### config.mk
export PLATFORM = ihp-sg13g2
export DESIGN_NAME = ps2_host_tx
export DESIGN_NICKNAME = d
export VERILOG_FILES = /design/src/rtl/ps2_host_tx.sv
export SDC_FILE = /design/constraint.sdc
export NUM_CORES = 1
export LEC_CHECK = 0
export ABC_AREA = 1
export BUFFER_PORTS_ARGS = -buffer_cell sg13g2_buf_2
export CELL_PAD_IN_SITES_DETAIL_PLACEMENT = 1
export CELL_PAD_IN_SITES_GLOBAL_PLACEMENT = 1
export CORE_MARGIN = 18
export CORE_UTILIZATION = 40
export CTS_BUF_LIST = sg13g2_buf_16
export CTS_CLUSTER_DIAMETER = 50
export CTS_CLUSTER_SIZE = 6
export DETAILED_ROUTE_END_ITERATION = 12
export PLACE_DENSITY_LB_ADDON = 0.1
export SLEW_MARGIN = 20
export SYNTH_ARGS = -nofsm -noshare
export SYNTH_HDL_FRONTEND = slang
export SYNTH_SLANG_ARGS = --single-unit
export TNS_END_PERCENT = 100
### constraint.sdc
create_clock -name CLOCK_50 -period 2 [get_ports CLOCK_50]
set_input_delay 0.1 -clock CLOCK_50 [delete_from_list [all_inputs] [get_ports CLOCK_50]]
set_output_delay 0.1 -clock CLOCK_50 [all_outputs]
set_load 0.005 [all_outputs]
### src/rtl/ps2_host_tx.sv
// ps2_host_tx: PS/2 host-to-device transmitter; sends one command byte over open-drain CLK/DAT enables.
// Latency: accept -> INHIBIT_CYCLES of CLK low -> 1-cycle request -> device-clocked frame -> status pulse.
// Backpressure: tx_ready only in IDLE, tx_valid while busy is ignored. Optional CLK glitch filter: PS2_TX_FILTER_EN.
module ps2_host_tx #(
  parameter int INHIBIT_CYCLES = 5000,
  parameter int TIMEOUT_CYCLES = 750000,
  parameter int FILT_LEN       = 8
) (
  input  logic       CLOCK_50,
  input  logic       reset,
  input  logic [7:0] tx_data,
  input  logic       tx_valid,
  output logic       tx_ready,
  output logic       busy,
  output logic       done,
  output logic       ack_err,
  output logic       timeout,
  input  logic       PS2_CLK,
  input  logic       PS2_DAT,
  output logic       ps2_clk_oe,
  output logic       ps2_dat_oe
);

  localparam int IW = $clog2(INHIBIT_CYCLES + 1);
  localparam int TW = $clog2(TIMEOUT_CYCLES + 1);

  typedef enum logic [2:0] {
    S_IDLE, S_INHIBIT, S_REQ, S_XFER, S_ACK, S_WAIT_IDLE
  } state_t;

  state_t        state, state_n;
  logic [IW-1:0] inh_cnt, inh_n;
  logic [TW-1:0] tmo_cnt, tmo_n;
  logic [8:0]    shift, shift_n;
  logic [3:0]    bit_cnt, bit_n;
  logic          ack_ok, ok_n;
  logic          clk_oe_n, dat_oe_n;

  logic clk_s1, clk_s2, dat_s1, dat_s2;
  logic clk_lvl, clk_lvl_d, fall;
  logic tmo_run, tmo_hit;

  // Two-flop synchronisers; reset to the idle (pulled-up) level so reset creates no false fall
  always_ff @(posedge CLOCK_50 or posedge reset) begin
    if (reset) begin
      clk_s1 <= 1'b1;
      clk_s2 <= 1'b1;
      dat_s1 <= 1'b1;
      dat_s2 <= 1'b1;
    end else begin
      clk_s1 <= PS2_CLK;
      clk_s2 <= clk_s1;
      dat_s1 <= PS2_DAT;
      dat_s2 <= dat_s1;
    end
  end

`ifdef PS2_TX_FILTER_EN
  localparam int FW = $clog2(FILT_LEN + 1);
  logic [FW-1:0] filt_cnt;
  logic          clk_f;

  // Filtered CLK follows the synced level only after FILT_LEN consecutive differing samples
  always_ff @(posedge CLOCK_50 or posedge reset) begin
    if (reset) begin
      clk_f    <= 1'b1;
      filt_cnt <= '0;
    end else if (clk_s2 == clk_f) begin
      filt_cnt <= '0;
    end else if (filt_cnt == FW'(FILT_LEN - 1)) begin
      clk_f    <= clk_s2;
      filt_cnt <= '0;
    end else begin
      filt_cnt <= filt_cnt + 1'b1;
    end
  end

  assign clk_lvl = clk_f;
`else
  assign clk_lvl = clk_s2;
`endif

  // Delayed CLK level for falling-edge detection
  always_ff @(posedge CLOCK_50 or posedge reset) begin
    if (reset) clk_lvl_d <= 1'b1;
    else       clk_lvl_d <= clk_lvl;
  end

  assign fall     = clk_lvl_d & ~clk_lvl;
  assign tmo_run  = (state == S_XFER) || (state == S_ACK) || (state == S_WAIT_IDLE);
  assign tmo_hit  = tmo_run && (tmo_cnt == TW'(TIMEOUT_CYCLES));
  assign tx_ready = (state == S_IDLE);
  assign busy     = (state != S_IDLE);

  // State and datapath registers; line enables are registered so no input reaches the pins combinationally
  always_ff @(posedge CLOCK_50 or posedge reset) begin
    if (reset) begin
      state      <= S_IDLE;
      inh_cnt    <= '0;
      tmo_cnt    <= '0;
      shift      <= '0;
      bit_cnt    <= '0;
      ack_ok     <= 1'b0;
      ps2_clk_oe <= 1'b0;
      ps2_dat_oe <= 1'b0;
    end else begin
      state      <= state_n;
      inh_cnt    <= inh_n;
      tmo_cnt    <= tmo_n;
      shift      <= shift_n;
      bit_cnt    <= bit_n;
      ack_ok     <= ok_n;
      ps2_clk_oe <= clk_oe_n;
      ps2_dat_oe <= dat_oe_n;
    end
  end

  // Next-state, next-datapath and status pulses; timeout wins over any fall or completion
  always_comb begin
    state_n  = state;
    inh_n    = inh_cnt;
    tmo_n    = tmo_cnt;
    shift_n  = shift;
    bit_n    = bit_cnt;
    ok_n     = ack_ok;
    clk_oe_n = ps2_clk_oe;
    dat_oe_n = ps2_dat_oe;
    done     = 1'b0;
    ack_err  = 1'b0;
    timeout  = 1'b0;
    case (state)
      S_IDLE: begin
        clk_oe_n = 1'b0;
        dat_oe_n = 1'b0;
        if (tx_valid) begin
          shift_n  = {~^tx_data, tx_data};
          inh_n    = '0;
          clk_oe_n = 1'b1;
          state_n  = S_INHIBIT;
        end
      end
      S_INHIBIT: begin
        if (inh_cnt == IW'(INHIBIT_CYCLES - 1)) begin
          dat_oe_n = 1'b1;
          state_n  = S_REQ;
        end else begin
          inh_n = inh_cnt + 1'b1;
        end
      end
      S_REQ: begin
        clk_oe_n = 1'b0;
        tmo_n    = '0;
        bit_n    = '0;
        state_n  = S_XFER;
      end
      S_XFER, S_ACK, S_WAIT_IDLE: begin
        tmo_n = tmo_cnt + 1'b1;
        if (tmo_hit) begin
          timeout  = 1'b1;
          clk_oe_n = 1'b0;
          dat_oe_n = 1'b0;
          state_n  = S_IDLE;
        end else if (state == S_XFER) begin
          if (fall) begin
            if (bit_cnt == 4'd9) begin
              dat_oe_n = 1'b0;
              state_n  = S_ACK;
            end else begin
              dat_oe_n = ~shift[0];
              shift_n  = {1'b0, shift[8:1]};
              bit_n    = bit_cnt + 1'b1;
            end
          end
        end else if (state == S_ACK) begin
          if (fall) begin
            ok_n    = ~dat_s2;
            state_n = S_WAIT_IDLE;
          end
        end else begin
          if (clk_s2 && dat_s2) begin
            done    = ack_ok;
            ack_err = ~ack_ok;
            state_n = S_IDLE;
          end
        end
      end
      default: state_n = S_IDLE;
    endcase
  end

endmodule

==> results.tsv, run 1 <==
stage	metric	value	unit
outcome	run status	finished, violations left	
outcome	failing checks	max-fanout violations	
critical_path	launch point of the worst path	tmo_cnt[0]	
global_routing	global-route usage over all layers	0.0631	
clock_network	clock sink total	57	
critical_path	required time of the critical path	2.09	ns
critical_path	crit path DAT	1.80	ns
critical_path	category of the critical setup timing path	flip-flop to flip-flop	
clock_network	clock slew seen by the registers of the worst setup and hold paths	0.02	ns
drt	wire length on Metal2	5300	um
die	IO Count	20	
die	core area	0.0131	mm^2
layout	antenna diode instance count	0	
layout	share of cells above drive strength 1	0.109	
timing	count of final max-slew check failures	0	
placed_design	HPWL after detailed placement	7230	um
layout	FILL cells	897	
layout	design area	0.00647	mm^2
placed_design	Placement Cell Area	0.00563	mm^2
critical_path	CP Max Fanout	4	
hold_path	Min-Delay Path Class	input pin to async pin	
logic_synthesis	top cells by area in the synthesized netlist	dfrbpq_1 52%, nand2_1 6.9%, o21ai_1 6.6%	
power_and_ir_drop	largest vdd supply drop	4.57	mV
clock_network	Resize count post-CTS	0	
layout	core utilization of the finished layout	0.495	
layout	Multi-input gate area	0.00213	mm^2
clock_network	Clock Latency Late Sink	0.21	ns
drt	routed length on Metal3	4420	um
power_and_ir_drop	switching power	0.482	mW
timing	worst setup slack after layout	0.290	ns
die	die area	0.0230	mm^2
placed_design	final weighted congestion in routability-driven placement	0.485	
clock_network	TritonCTS Buffers	17	
critical_path	capturing element type of the critical path	flip-flop	
die	TAP cells	0	
power_and_ir_drop	fraction of power consumed by sequential logic	0.464	
clock_network	buffer cell driving the clock tree root	buf_16	
drt	DRC marker count from the first detailed-route iteration	110	
power_and_ir_drop	power share of the combinational group	0.016	
timing	Peak Freq	0.585	GHz
timing	RSZ-0062 raised after global routing	no	
placed_design	total of buffers placed on input and output ports	19	
power_and_ir_drop	power per unit of standard cell area	502	mW/mm^2
global_routing	number of global-route vias before repair	2791	
die	height of the die	152	um
logic_synthesis	number of nets in the synthesized netlist	381	
timing	number of setup violations in the final report	0	
timing	actual transition at the worst max-transition pin	0.298	ns
drt	highest routed metal layer	Metal4	
drt	number of detailed-routing iterations run before antenna repair	4	
layout	Seq. cell area	0.00279	mm^2
critical_path	launching element type of the critical path	flip-flop	
clock_network	clock tree from TritonCTS	built	
logic_synthesis	post-synthesis instance area	0.00535	mm^2
critical_path	reg-to-reg setup timing slack	0.29	ns
drt	number of vias in the routed layout	2527	
timing	max-fanout violation count	1	
die	number of cell rows	30	
drt	number of design rule violations left after detail routing	0	
timing	Final period util	0.855	
logic_synthesis	fraction of the yosys area taken by sequential cells	0.522	
global_routing	wire length of the first global-routing pass	16600	um
drt	wire per inst	22.6	um
layout	final layout net count	439	
clock_network	total number of H-tree levels	4	
clock_network	Clock Path Buffers	2	
drt	Post-DRT Antenna Nets	0	
global_routing	final global-route overflow total	0	
logic_synthesis	Post-Syn Instances	368	
placed_design	pre-CTS setup slack	0.323	ns
logic_synthesis	number of flip-flops and latches in the synthesized netlist	57	
global_routing	number of antenna violations at the first check in global routing	0	
critical_path	reg-to-reg startpoint	tmo_cnt[0]	
power_and_ir_drop	Clock Power Share	0.519	
logic_synthesis	Synth area leader	dfrbpq_1	
logic_synthesis	Distinct cells, synth	25	
timing	count of final hold-check violations	0	
power_and_ir_drop	internal power contribution	2.76	mW
layout	P&R area growth vs syn	20.8	%
logic_synthesis	Top FF cell, synth	dfrbpq_1	
logic_synthesis	most repeated cell in the gate-level netlist after synthesis	inv_1	
logic_synthesis	mean instance size in the synthesized netlist	14.5	um^2
power_and_ir_drop	Lkg Pwr	410	nW
timing	post-route worst hold slack	0.161	ns
drt	aggregate routed wire length	9760	um
logic_synthesis	synth cell count leaders	61 x inv_1, 57 x dfrbpq_1, 51 x nand2_1	
global_routing	maximum number of pins on one net before global-route repair	17	
logic_synthesis	Yosys top cell area share	0.522	
power_and_ir_drop	Switching Share	0.149	
drt	vias per std cell	5.86	
die	DIE WIDTH	152	um
job	max capacitance violation total	0	
timing	worst clock skew	0.00420	ns
die	effective utilization at floorplan	0.410	
timing	normalized max-slew margin	0.881	
logic_synthesis	number of warnings reported in the yosys synthesis log	1	
timing	Total Neg Setup Slack	0	ns
timing	Final min period	1.71	ns
drt	routed wire length on Metal4	45	um
critical path, stage by stage, from the launching register on:
cell and delay (ns):
dfrbpq_1 0.21, nand2_2 0.09, nor3_2 0.12, nand4_1 0.24, nor3_2 0.18, nand4_1 0.21, nor3_2 0.16, nand4_1 0.20
nor2_1 0.09, nor2_1 0.05, nor2_1 0.04
area by class of cell:
type / count / share of cell area
Inverter: 64 / 0.0547
Sequential cell: 57 / 0.432
Clock buffer: 17 / 0.119
Multi-Input combinational cell: 241 / 0.330
Timing Repair Buffer: 45 / 0.0592
Clock inverter: 7 / 0.00589
through the flow:
stage          total power, mW  instances
6_report                  3.24        431
2_1_floorplan             1.55        368
3_3_place_gp              1.57        405
4_1_cts                   3.27        431
5_1_grt                   3.32        431
3_5_place_dp              1.57        405
cell usage in the layout (no fill, tap or decap):
cell type	instances
nand3b_1	1
nand2_2	2
nand3_1	23
a21o_1	2
nor4_1	4
mux2_1	1
xor2_1	4
and3_1	3
a22oi_1	2
xnor2_1	3
buf_16	17
nor2_1	46
buf_2	21
o21ai_1	39
nor2b_1	6
nand2_1	51
a21oi_1	24
dfrbpq_1	57
inv_2	3
dlygate4sd3_1	2
inv_1	68
a21oi_2	1
nand2b_1	6
nor3_1	14
nor3_2	3
buf_1	22
nand4_1	6
sequential cells by signal, summed over array words and instances (netlist names):
signal and count:
clk_lvl 1, state 3, inh_cnt 13, clk_s1 1
ps2_dat_oe 1, ps2_clk_oe 1, ack_ok 1, clk_lvl_d 1
shift 9, tmo_cnt 20, bit_cnt 4, dat_s1 1
dat_s2 1
cells by family after synthesis:
logic type | after synthesis | synth area share
xor+xnor | 7 | 0.0190
compound gates | 68 | 0.118
simple gates | 165 | 0.258
flops | 57 | 0.522
mux | 1 | 0.00339
buf+inv | 70 | 0.0803
final timing paths:
path                          endpoint  depth (start not counted)
max                        tmo_cnt[19]                         10
min                         inh_cnt[1]                          2
max reg2reg                tmo_cnt[19]                         10
min reg2reg                     dat_s2                          0
max in group asynchronous   bit_cnt[2]                          4
min in group CLOCK_50         shift[4]                          5
power by group through the flow:
stage / registers, mW / logic (mW) / clock network, mW
2_1_floorplan: 1.52 / 0.0298 / 0
5_1_grt: 1.51 / 0.0602 / 1.76
6_report: 1.51 / 0.0532 / 1.69
3_5_place_dp: 1.52 / 0.0519 / 0
3_3_place_gp: 1.52 / 0.0509 / 0
4_1_cts: 1.51 / 0.0546 / 1.71
timing repair:
action | CTS | global route
hold endpoints to repair | 2 | 0
hold buffers | 2 | 0
setup buffers | 0 | 0
layer usage:
metal	up-vias	track usage
Metal5	-	0
Metal4	0	0
Metal3	15	0.101
Metal2	1150	0.159
Metal1	1362	-
(Power assumes the default switching activity.)
==> inputs of run 2 (changes only) <==
CORE_ASPECT_RATIO = 0.8   (was default)
==> run 2 against run 1 <==
Effect of this change:
- the run still ends with max-fanout violations unresolved
- largest power group unchanged
- combinational power grew 1%
- highest routed layer unchanged
- clock skew grew 0.0061 ns
- global-route usage is essentially flat
==> results.tsv, run 2 (synthesis results as in run 1) <==
stage	metric	value	unit	change
clock_network	clock tree from TritonCTS	built		unchanged
layout	registers with the highest flip-flop counts	tmo_cnt x20, inh_cnt x13, shift x9		unchanged
drt	number of vias in the routed layout	2537		was 2527
clock_network	total number of H-tree levels	4		unchanged
clock_network	Clock Path Buffers	2		unchanged
timing	max-fanout violation count	1		unchanged
layout	commonest cells after routing, fill and taps aside	68 x inv_1, 57 x dfrbpq_1, 51 x nand2_1, 46 x nor2_1, 39 x o21ai_1		unchanged
timing	normalized max-slew margin	0.879		was 0.881
clock_network	clock slew seen by the registers of the worst setup and hold paths	0.02	ns	about the same
critical_path	launching element type of the critical path	flip-flop		unchanged
critical_path	category of the critical setup timing path	flip-flop to flip-flop		unchanged
placed_design	total of buffers placed on input and output ports	19		unchanged
hold_path	Min-Delay Path Class	input pin to async pin		unchanged
drt	DRC marker count from the first detailed-route iteration	84		was 110
global_routing	wire length of the first global-routing pass	16600	um	about the same
critical_path	required time of the critical path	2.09	ns	about the same
die	number of cell rows	27		was 30
layout	P&R area growth vs syn	21.6	%	was 20.8%
layout	number of flip-flops in the largest register	20		unchanged
timing	worst clock skew	0.0103	ns	was 0.00420 ns
drt	Post-DRT Antenna Nets	0		unchanged
global_routing	final global-route overflow total	0		unchanged
power_and_ir_drop	power per unit of standard cell area	497	mW/mm^2	was 502 mW/mm^2
drt	number of detailed-routing iterations run before antenna repair	6		was 4
drt	vias per std cell	5.81		was 5.86
clock_network	clock sink total	57		unchanged
timing	Total Neg Setup Slack	0	ns	unchanged
drt	aggregate routed wire length	10000	um	was 9760 um
die	DIE WIDTH	165	um	was 152 um
layout	most common cell after layout, fill and taps aside	inv_1		unchanged
clock_network	Clock Latency Late Sink	0.22	ns	was 0.21 ns
critical_path	crit path DAT	1.83	ns	was 1.80 ns
job	max capacitance violation total	0		unchanged
drt	wire per inst	22.9	um	was 22.6 um
die	TAP cells	0		unchanged
die	height of the die	139	um	was 152 um
die	die area	0.0231	mm^2	was 0.0230 mm^2
critical_path	CP Max Fanout	5		was 4
timing	Final min period	1.74	ns	was 1.71 ns
timing	count of final hold-check violations	0		unchanged
power_and_ir_drop	Lkg Pwr	414	nW	was 410 nW
layout	non-filler cells, final	437		was 431
timing	count of final max-slew check failures	0		unchanged
timing	Peak Freq	0.575	GHz	was 0.585 GHz
clock_network	buffer cell driving the clock tree root	buf_16		unchanged
timing	number of setup violations in the final report	0		unchanged
layout	largest register by flop count	tmo_cnt		unchanged
placed_design	final weighted congestion in routability-driven placement	0.468		was 0.485
die	effective utilization at floorplan	0.408		was 0.410
outcome	failing checks	max-fanout violations		unchanged
layout	share of cells above drive strength 1	0.103		was 0.109
global_routing	number of antenna violations at the first check in global routing	0		unchanged
global_routing	global-route usage over all layers	0.0635		was 0.0631
global_routing	number of global-route vias before repair	2775		was 2791
die	IO Count	20		unchanged
layout	antenna diode instance count	0		unchanged
placed_design	DP Cell Count	406		was 405
clock_network	TritonCTS Buffers	17		unchanged
placed_design	HPWL after detailed placement	7480	um	was 7230 um
layout	FILL cells	903		was 897
outcome	run status	finished, violations left		unchanged
power_and_ir_drop	largest vdd supply drop	4.08	mV	was 4.57 mV
global_routing	maximum number of pins on one net before global-route repair	17		unchanged
die	core area	0.0131	mm^2	about the same
layout	final layout net count	445		was 439
timing	Final period util	0.870		was 0.855
timing	RSZ-0062 raised after global routing	no		unchanged
timing	actual transition at the worst max-transition pin	0.304	ns	was 0.298 ns
critical_path	capturing element type of the critical path	flip-flop		unchanged
drt	number of design rule violations left after detail routing	0		unchanged
-- run 2: cell count changes in the layout (fill, tap and decap cells not counted), sizes merged --
cell  delta
buf      +6
-- run 2: power breakdown --
part	total [mW]	switching, mW	internal [mW]
Combinational	0.0539	0.0306	0.0232
Sequential	1.51	0.00123	1.51
Clock	1.68	0.444	1.23
-- run 2: routing by layer --
layer / wire (um) / global-route usage / part of all wire
Metal5: 0 / 0 / 0
Metal4: 33 / 0.000779 / 0.0033
Metal3: 4750 / 0.108 / 0.47
Metal2: 5230 / 0.149 / 0.52
-- run 2: metrics by stage --
| stage | hold slack, ns | utilization | total power [mW] | worst slack [ns] | area, um^2 |
|---|---|---|---|---|---|
| after CTS | 0.156 | 0.493 | 3.25 | 0.254 | 6470 |
| after floorplan | 0.151 | - | 1.55 | 0.542 | 5350 |
| final | 0.156 | 0.496 | 3.24 | 0.260 | 6510 |
| after detailed placement | 0.191 | 0.429 | 1.57 | 0.289 | 5630 |
| after global placement | 0.189 | 0.429 | 1.57 | 0.336 | 5630 |
| after global routing | 0.168 | 0.496 | 3.31 | 0.00193 | 6510 |
-- run 2: timing repair --
action                     4_1_cts  5_1_grt
hold buffers                     2        0
setup buffers                    0        5
resized for setup                0        0
setup endpoints to repair        0        1
hold endpoints to repair         2        0
-- run 2: worst max-delay path: stages, from the launching register on --
cell	delay (ns)
dfrbpq_1	0.21
nand2_2	0.09
nor3_2	0.12
nand4_1	0.24
nor3_2	0.18
nand4_1	0.13
buf_1	0.16
nor3_2	0.14
nand4_1	0.18
nor2_1	0.09
nor2_1	0.05
nor2_1	0.05
-- run 2: worst paths after layout --
| check | startpoint | end | slack, ns | cells after the start |
|---|---|---|---|---|
| min in group CLOCK_50 | tx_data[4] | shift[4] | 0.17 | 5 |
| worst max register to register | tmo_cnt[0] | tmo_cnt[19] | 0.26 | 11 |
| worst min-delay path | reset | bit_cnt[1] | 0.16 | 2 |
| max in group asynchronous | reset | inh_cnt[7] | 1.28 | 4 |
| worst min register to register | clk_s1 | clk_lvl | 0.19 | 0 |
| worst max-delay path | tmo_cnt[0] | tmo_cnt[19] | 0.26 | 11 |
-- run 2: cell type report --
type | count | area [um^2] | area share
flip-flops and latches | 57 | 2790 | 0.429
multi-input cells | 241 | 2130 | 0.327
clock buffers | 17 | 771 | 0.118
repair buffers | 51 | 423 | 0.0649
inverters | 64 | 354 | 0.0543
clock inverters | 7 | 38.1 | 0.00585
==> inputs of run 3 (changes only) <==
REMOVE_ABC_BUFFERS = 1   (was default)
==> run 3 against run 2 <==
Effect of this change:
- the flow still finishes with violations (max-fanout violations)
- sequential share of layout area up 0.28 points
- core utilization down 0.32 points
- fmax up 3.0%
- count of clock-buffer cells in the layout unchanged
- final area down 0.64%
- combinational power down 3%
- die area unchanged
- critical path depth unchanged
- non-clock buffer count down 5
- register-to-register slack better by 0.05 ns
- sequential power about the same
- critical path type unchanged
- hold slack worse by 0.14 ns
==> results.tsv, run 3 (synthesis results as in run 1) <==
stage	metric	value	unit	change
power_and_ir_drop	Lkg Pwr	412	nW	was 414 nW
placed_design	HPWL after detailed placement	7320	um	was 7480 um
drt	wire length on Metal2	4860	um	was 5230 um
layout	design area	0.00647	mm^2	was 0.00651 mm^2
layout	antenna diode instance count	0		unchanged
drt	routed wire length on Metal4	16	um	was 33 um
timing	RSZ-0062 raised after global routing	no		unchanged
placed_design	Placement Cell Area	0.00562	mm^2	was 0.00563 mm^2
power_and_ir_drop	power per unit of standard cell area	499	mW/mm^2	was 497 mW/mm^2
placed_design	total of buffers placed on input and output ports	19		unchanged
job	max capacitance violation total	0		unchanged
global_routing	number of antenna violations at the first check in global routing	0		unchanged
drt	DRC marker count from the first detailed-route iteration	104		was 84
critical_path	category of the critical setup timing path	flip-flop to flip-flop		unchanged
clock_network	clock sink total	57		unchanged
die	TAP cells	0		unchanged
timing	Peak Freq	0.592	GHz	was 0.575 GHz
layout	share of cells above drive strength 1	0.109		was 0.103
timing	count of final hold-check violations	0		unchanged
critical_path	launching element type of the critical path	flip-flop		unchanged
layout	commonest cells after routing, fill and taps aside	68 x inv_1, 57 x dfrbpq_1, 51 x nand2_1, 46 x nor2_1, 39 x o21ai_1		unchanged
layout	most common cell after layout, fill and taps aside	inv_1		unchanged
global_routing	final global-route overflow total	0		unchanged
clock_network	TritonCTS Buffers	17		unchanged
clock_network	Clock Path Buffers	2		unchanged
critical_path	reg-to-reg setup timing slack	0.31	ns	was 0.26 ns
drt	number of detailed-routing iterations run before antenna repair	4		was 6
global_routing	maximum number of pins on one net before global-route repair	17		unchanged
outcome	run status	finished, violations left		unchanged
timing	Final min period	1.69	ns	was 1.74 ns
timing	actual transition at the worst max-transition pin	0.265	ns	was 0.304 ns
power_and_ir_drop	Switching Share	0.145		was 0.147
global_routing	wire length of the first global-routing pass	16300	um	was 16600 um
layout	number of flip-flops in the largest register	20		unchanged
die	die area	0.0231	mm^2	unchanged
drt	vias per std cell	5.84		was 5.81
clock_network	clock tree from TritonCTS	built		unchanged
drt	highest routed metal layer	Metal4		unchanged
layout	P&R area growth vs syn	20.8	%	was 21.6%
timing	worst clock skew	0.00377	ns	was 0.0103 ns
timing	normalized max-slew margin	0.894		was 0.879
power_and_ir_drop	largest vdd supply drop	2.71	mV	was 4.08 mV
layout	core utilization of the finished layout	0.493		was 0.496
critical_path	required time of the critical path	2.09	ns	about the same
drt	wire per inst	22.1	um	was 22.9 um
die	IO Count	20		unchanged
timing	number of setup violations in the final report	0		unchanged
power_and_ir_drop	power share of the combinational group	0.016		was 0.017
clock_network	clock slew seen by the registers of the worst setup and hold paths	0.02	ns	about the same
drt	aggregate routed wire length	9560	um	was 10000 um
drt	number of vias in the routed layout	2524		was 2537
die	DIE WIDTH	165	um	unchanged
die	core area	0.0131	mm^2	unchanged
power_and_ir_drop	internal power contribution	2.76	mW	about the same
critical_path	chain of cells forming the critical path	nand2_2, nor3_2, nand4_1, nor3_2, nand4_1, buf_2, nor3_2, nand4_1, nor2_1, nor2_1, nor2_1		was nand2_2, nor3_2, nand4_1, nor3_2, nand4_1, buf_1, nor3_2, nand4_1, nor2_1, nor2_1, nor2_1
hold_path	Min-Delay Path Class	input pin to flip-flop		was input pin to async pin
clock_network	total number of H-tree levels	4		unchanged
critical_path	crit path buf inv count	1		unchanged
critical_path	critical-path cell with the highest stage delay	nand4_1		unchanged
clock_network	Clock Latency Late Sink	0.21	ns	was 0.22 ns
die	number of cell rows	27		unchanged
timing	Final period util	0.845		was 0.870
drt	routed length on Metal3	4690	um	was 4750 um
layout	FILL cells	915		was 903
critical_path	gate family responsible for the most delay along the worst path	simple AND/OR/NAND/NOR gates		unchanged
clock_network	buffer cell driving the clock tree root	buf_16		unchanged
drt	Post-DRT Antenna Nets	0		unchanged
placed_design	final weighted congestion in routability-driven placement	0.482		was 0.468
layout	registers with the highest flip-flop counts	tmo_cnt x20, inh_cnt x13, shift x9		unchanged
die	height of the die	139	um	unchanged
timing	count of final max-slew check failures	0		unchanged
outcome	failing checks	max-fanout violations		unchanged
global_routing	number of global-route vias before repair	2806		was 2775
global_routing	global-route usage over all layers	0.0619		was 0.0635
power_and_ir_drop	fraction of power consumed by sequential logic	0.466		was 0.465
power_and_ir_drop	Clock Power Share	0.517		was 0.518
layout	largest register by flop count	tmo_cnt		unchanged
timing	max-fanout violation count	1		unchanged
clock_network	Resize count post-CTS	0		unchanged
critical_path	delay of the slowest cell on the worst path	0.25	ns	was 0.24 ns
critical_path	crit path DAT	1.78	ns	was 1.83 ns
critical_path	capturing element type of the critical path	flip-flop		unchanged
drt	number of design rule violations left after detail routing	0		unchanged
timing	Total Neg Setup Slack	0	ns	unchanged
die	effective utilization at floorplan	0.408		unchanged
critical_path	CP Max Fanout	5		unchanged
layout	final layout net count	440		was 445
power_and_ir_drop	switching power	0.469	mW	was 0.476 mW
-- run 3: cell count changes in the layout (fill, tap and decap cells not counted), sizes merged --
cell         before  now
dlygate4sd3       2    1
buf              66   62
-- run 3: worst register-to-register path, delay by kind of cell (launching register included) --
kind	cells	stage delay, ns
and+or+nand+nor	10	1.25
DFF	1	0.21
buffers and inverters	1	0.12
-- run 3: routing by layer --
layer,vias to the layer above,GRT usage
Metal5,-,0
Metal4,0,0
Metal2,1154,0.141
Metal1,1364,-
Metal3,6,0.109
-- run 3: per-stage QoR --
stage / setup slack, ns / total power [mW] / cells / hold WS (ns)
floorplan: 0.0168 / 1.55 / 362 / 0.151
global placement: 0.328 / 1.57 / 404 / 0.185
detailed placement: 0.251 / 1.57 / 404 / 0.185
CTS: 0.242 / 3.26 / 429 / 0.00168
global route: 0.0716 / 3.31 / 432 / 0.00390
finish: 0.311 / 3.23 / 432 / 0.0115
-- run 3: layout make-up --
type	count	area (um^2)	area share
Multi-Input combinational cell	241	2130	0.330
Sequential cell	57	2790	0.432
Timing Repair Buffer	46	381	0.0589
Clock buffer	17	771	0.119
Clock inverter	7	38.1	0.00589
Inverter	64	354	0.0547
-- run 3: power by group through the flow --
stage / sequential (mW) / clock (mW) / combinational, mW
global placement: 1.52 / 0 / 0.0517
finish: 1.51 / 1.67 / 0.0521
CTS: 1.51 / 1.70 / 0.0534
global route: 1.51 / 1.75 / 0.0589
detailed placement: 1.52 / 0 / 0.0521
floorplan: 1.52 / 0 / 0.0298
-- run 3: final timing paths --
| check | from | to | cells after the start |
|---|---|---|---|
| max | tmo_cnt[0] | tmo_cnt[19] | 11 |
| min | PS2_DAT | dat_s1 | 2 |
| max reg2reg | tmo_cnt[0] | tmo_cnt[19] | 11 |
| min reg2reg | clk_s1 | clk_lvl | 0 |
| max in group asynchronous | reset | inh_cnt[12] | 5 |
| min in group asynchronous | reset | shift[6] | 2 |
-- run 3: repair_timing --
| action | CTS | global route |
|---|---|---|
| setup buffers | 0 | 3 |
| setup endpoints to repair | 0 | 2 |
| hold buffers | 1 | 0 |
| hold endpoints to repair | 1 | 0 |
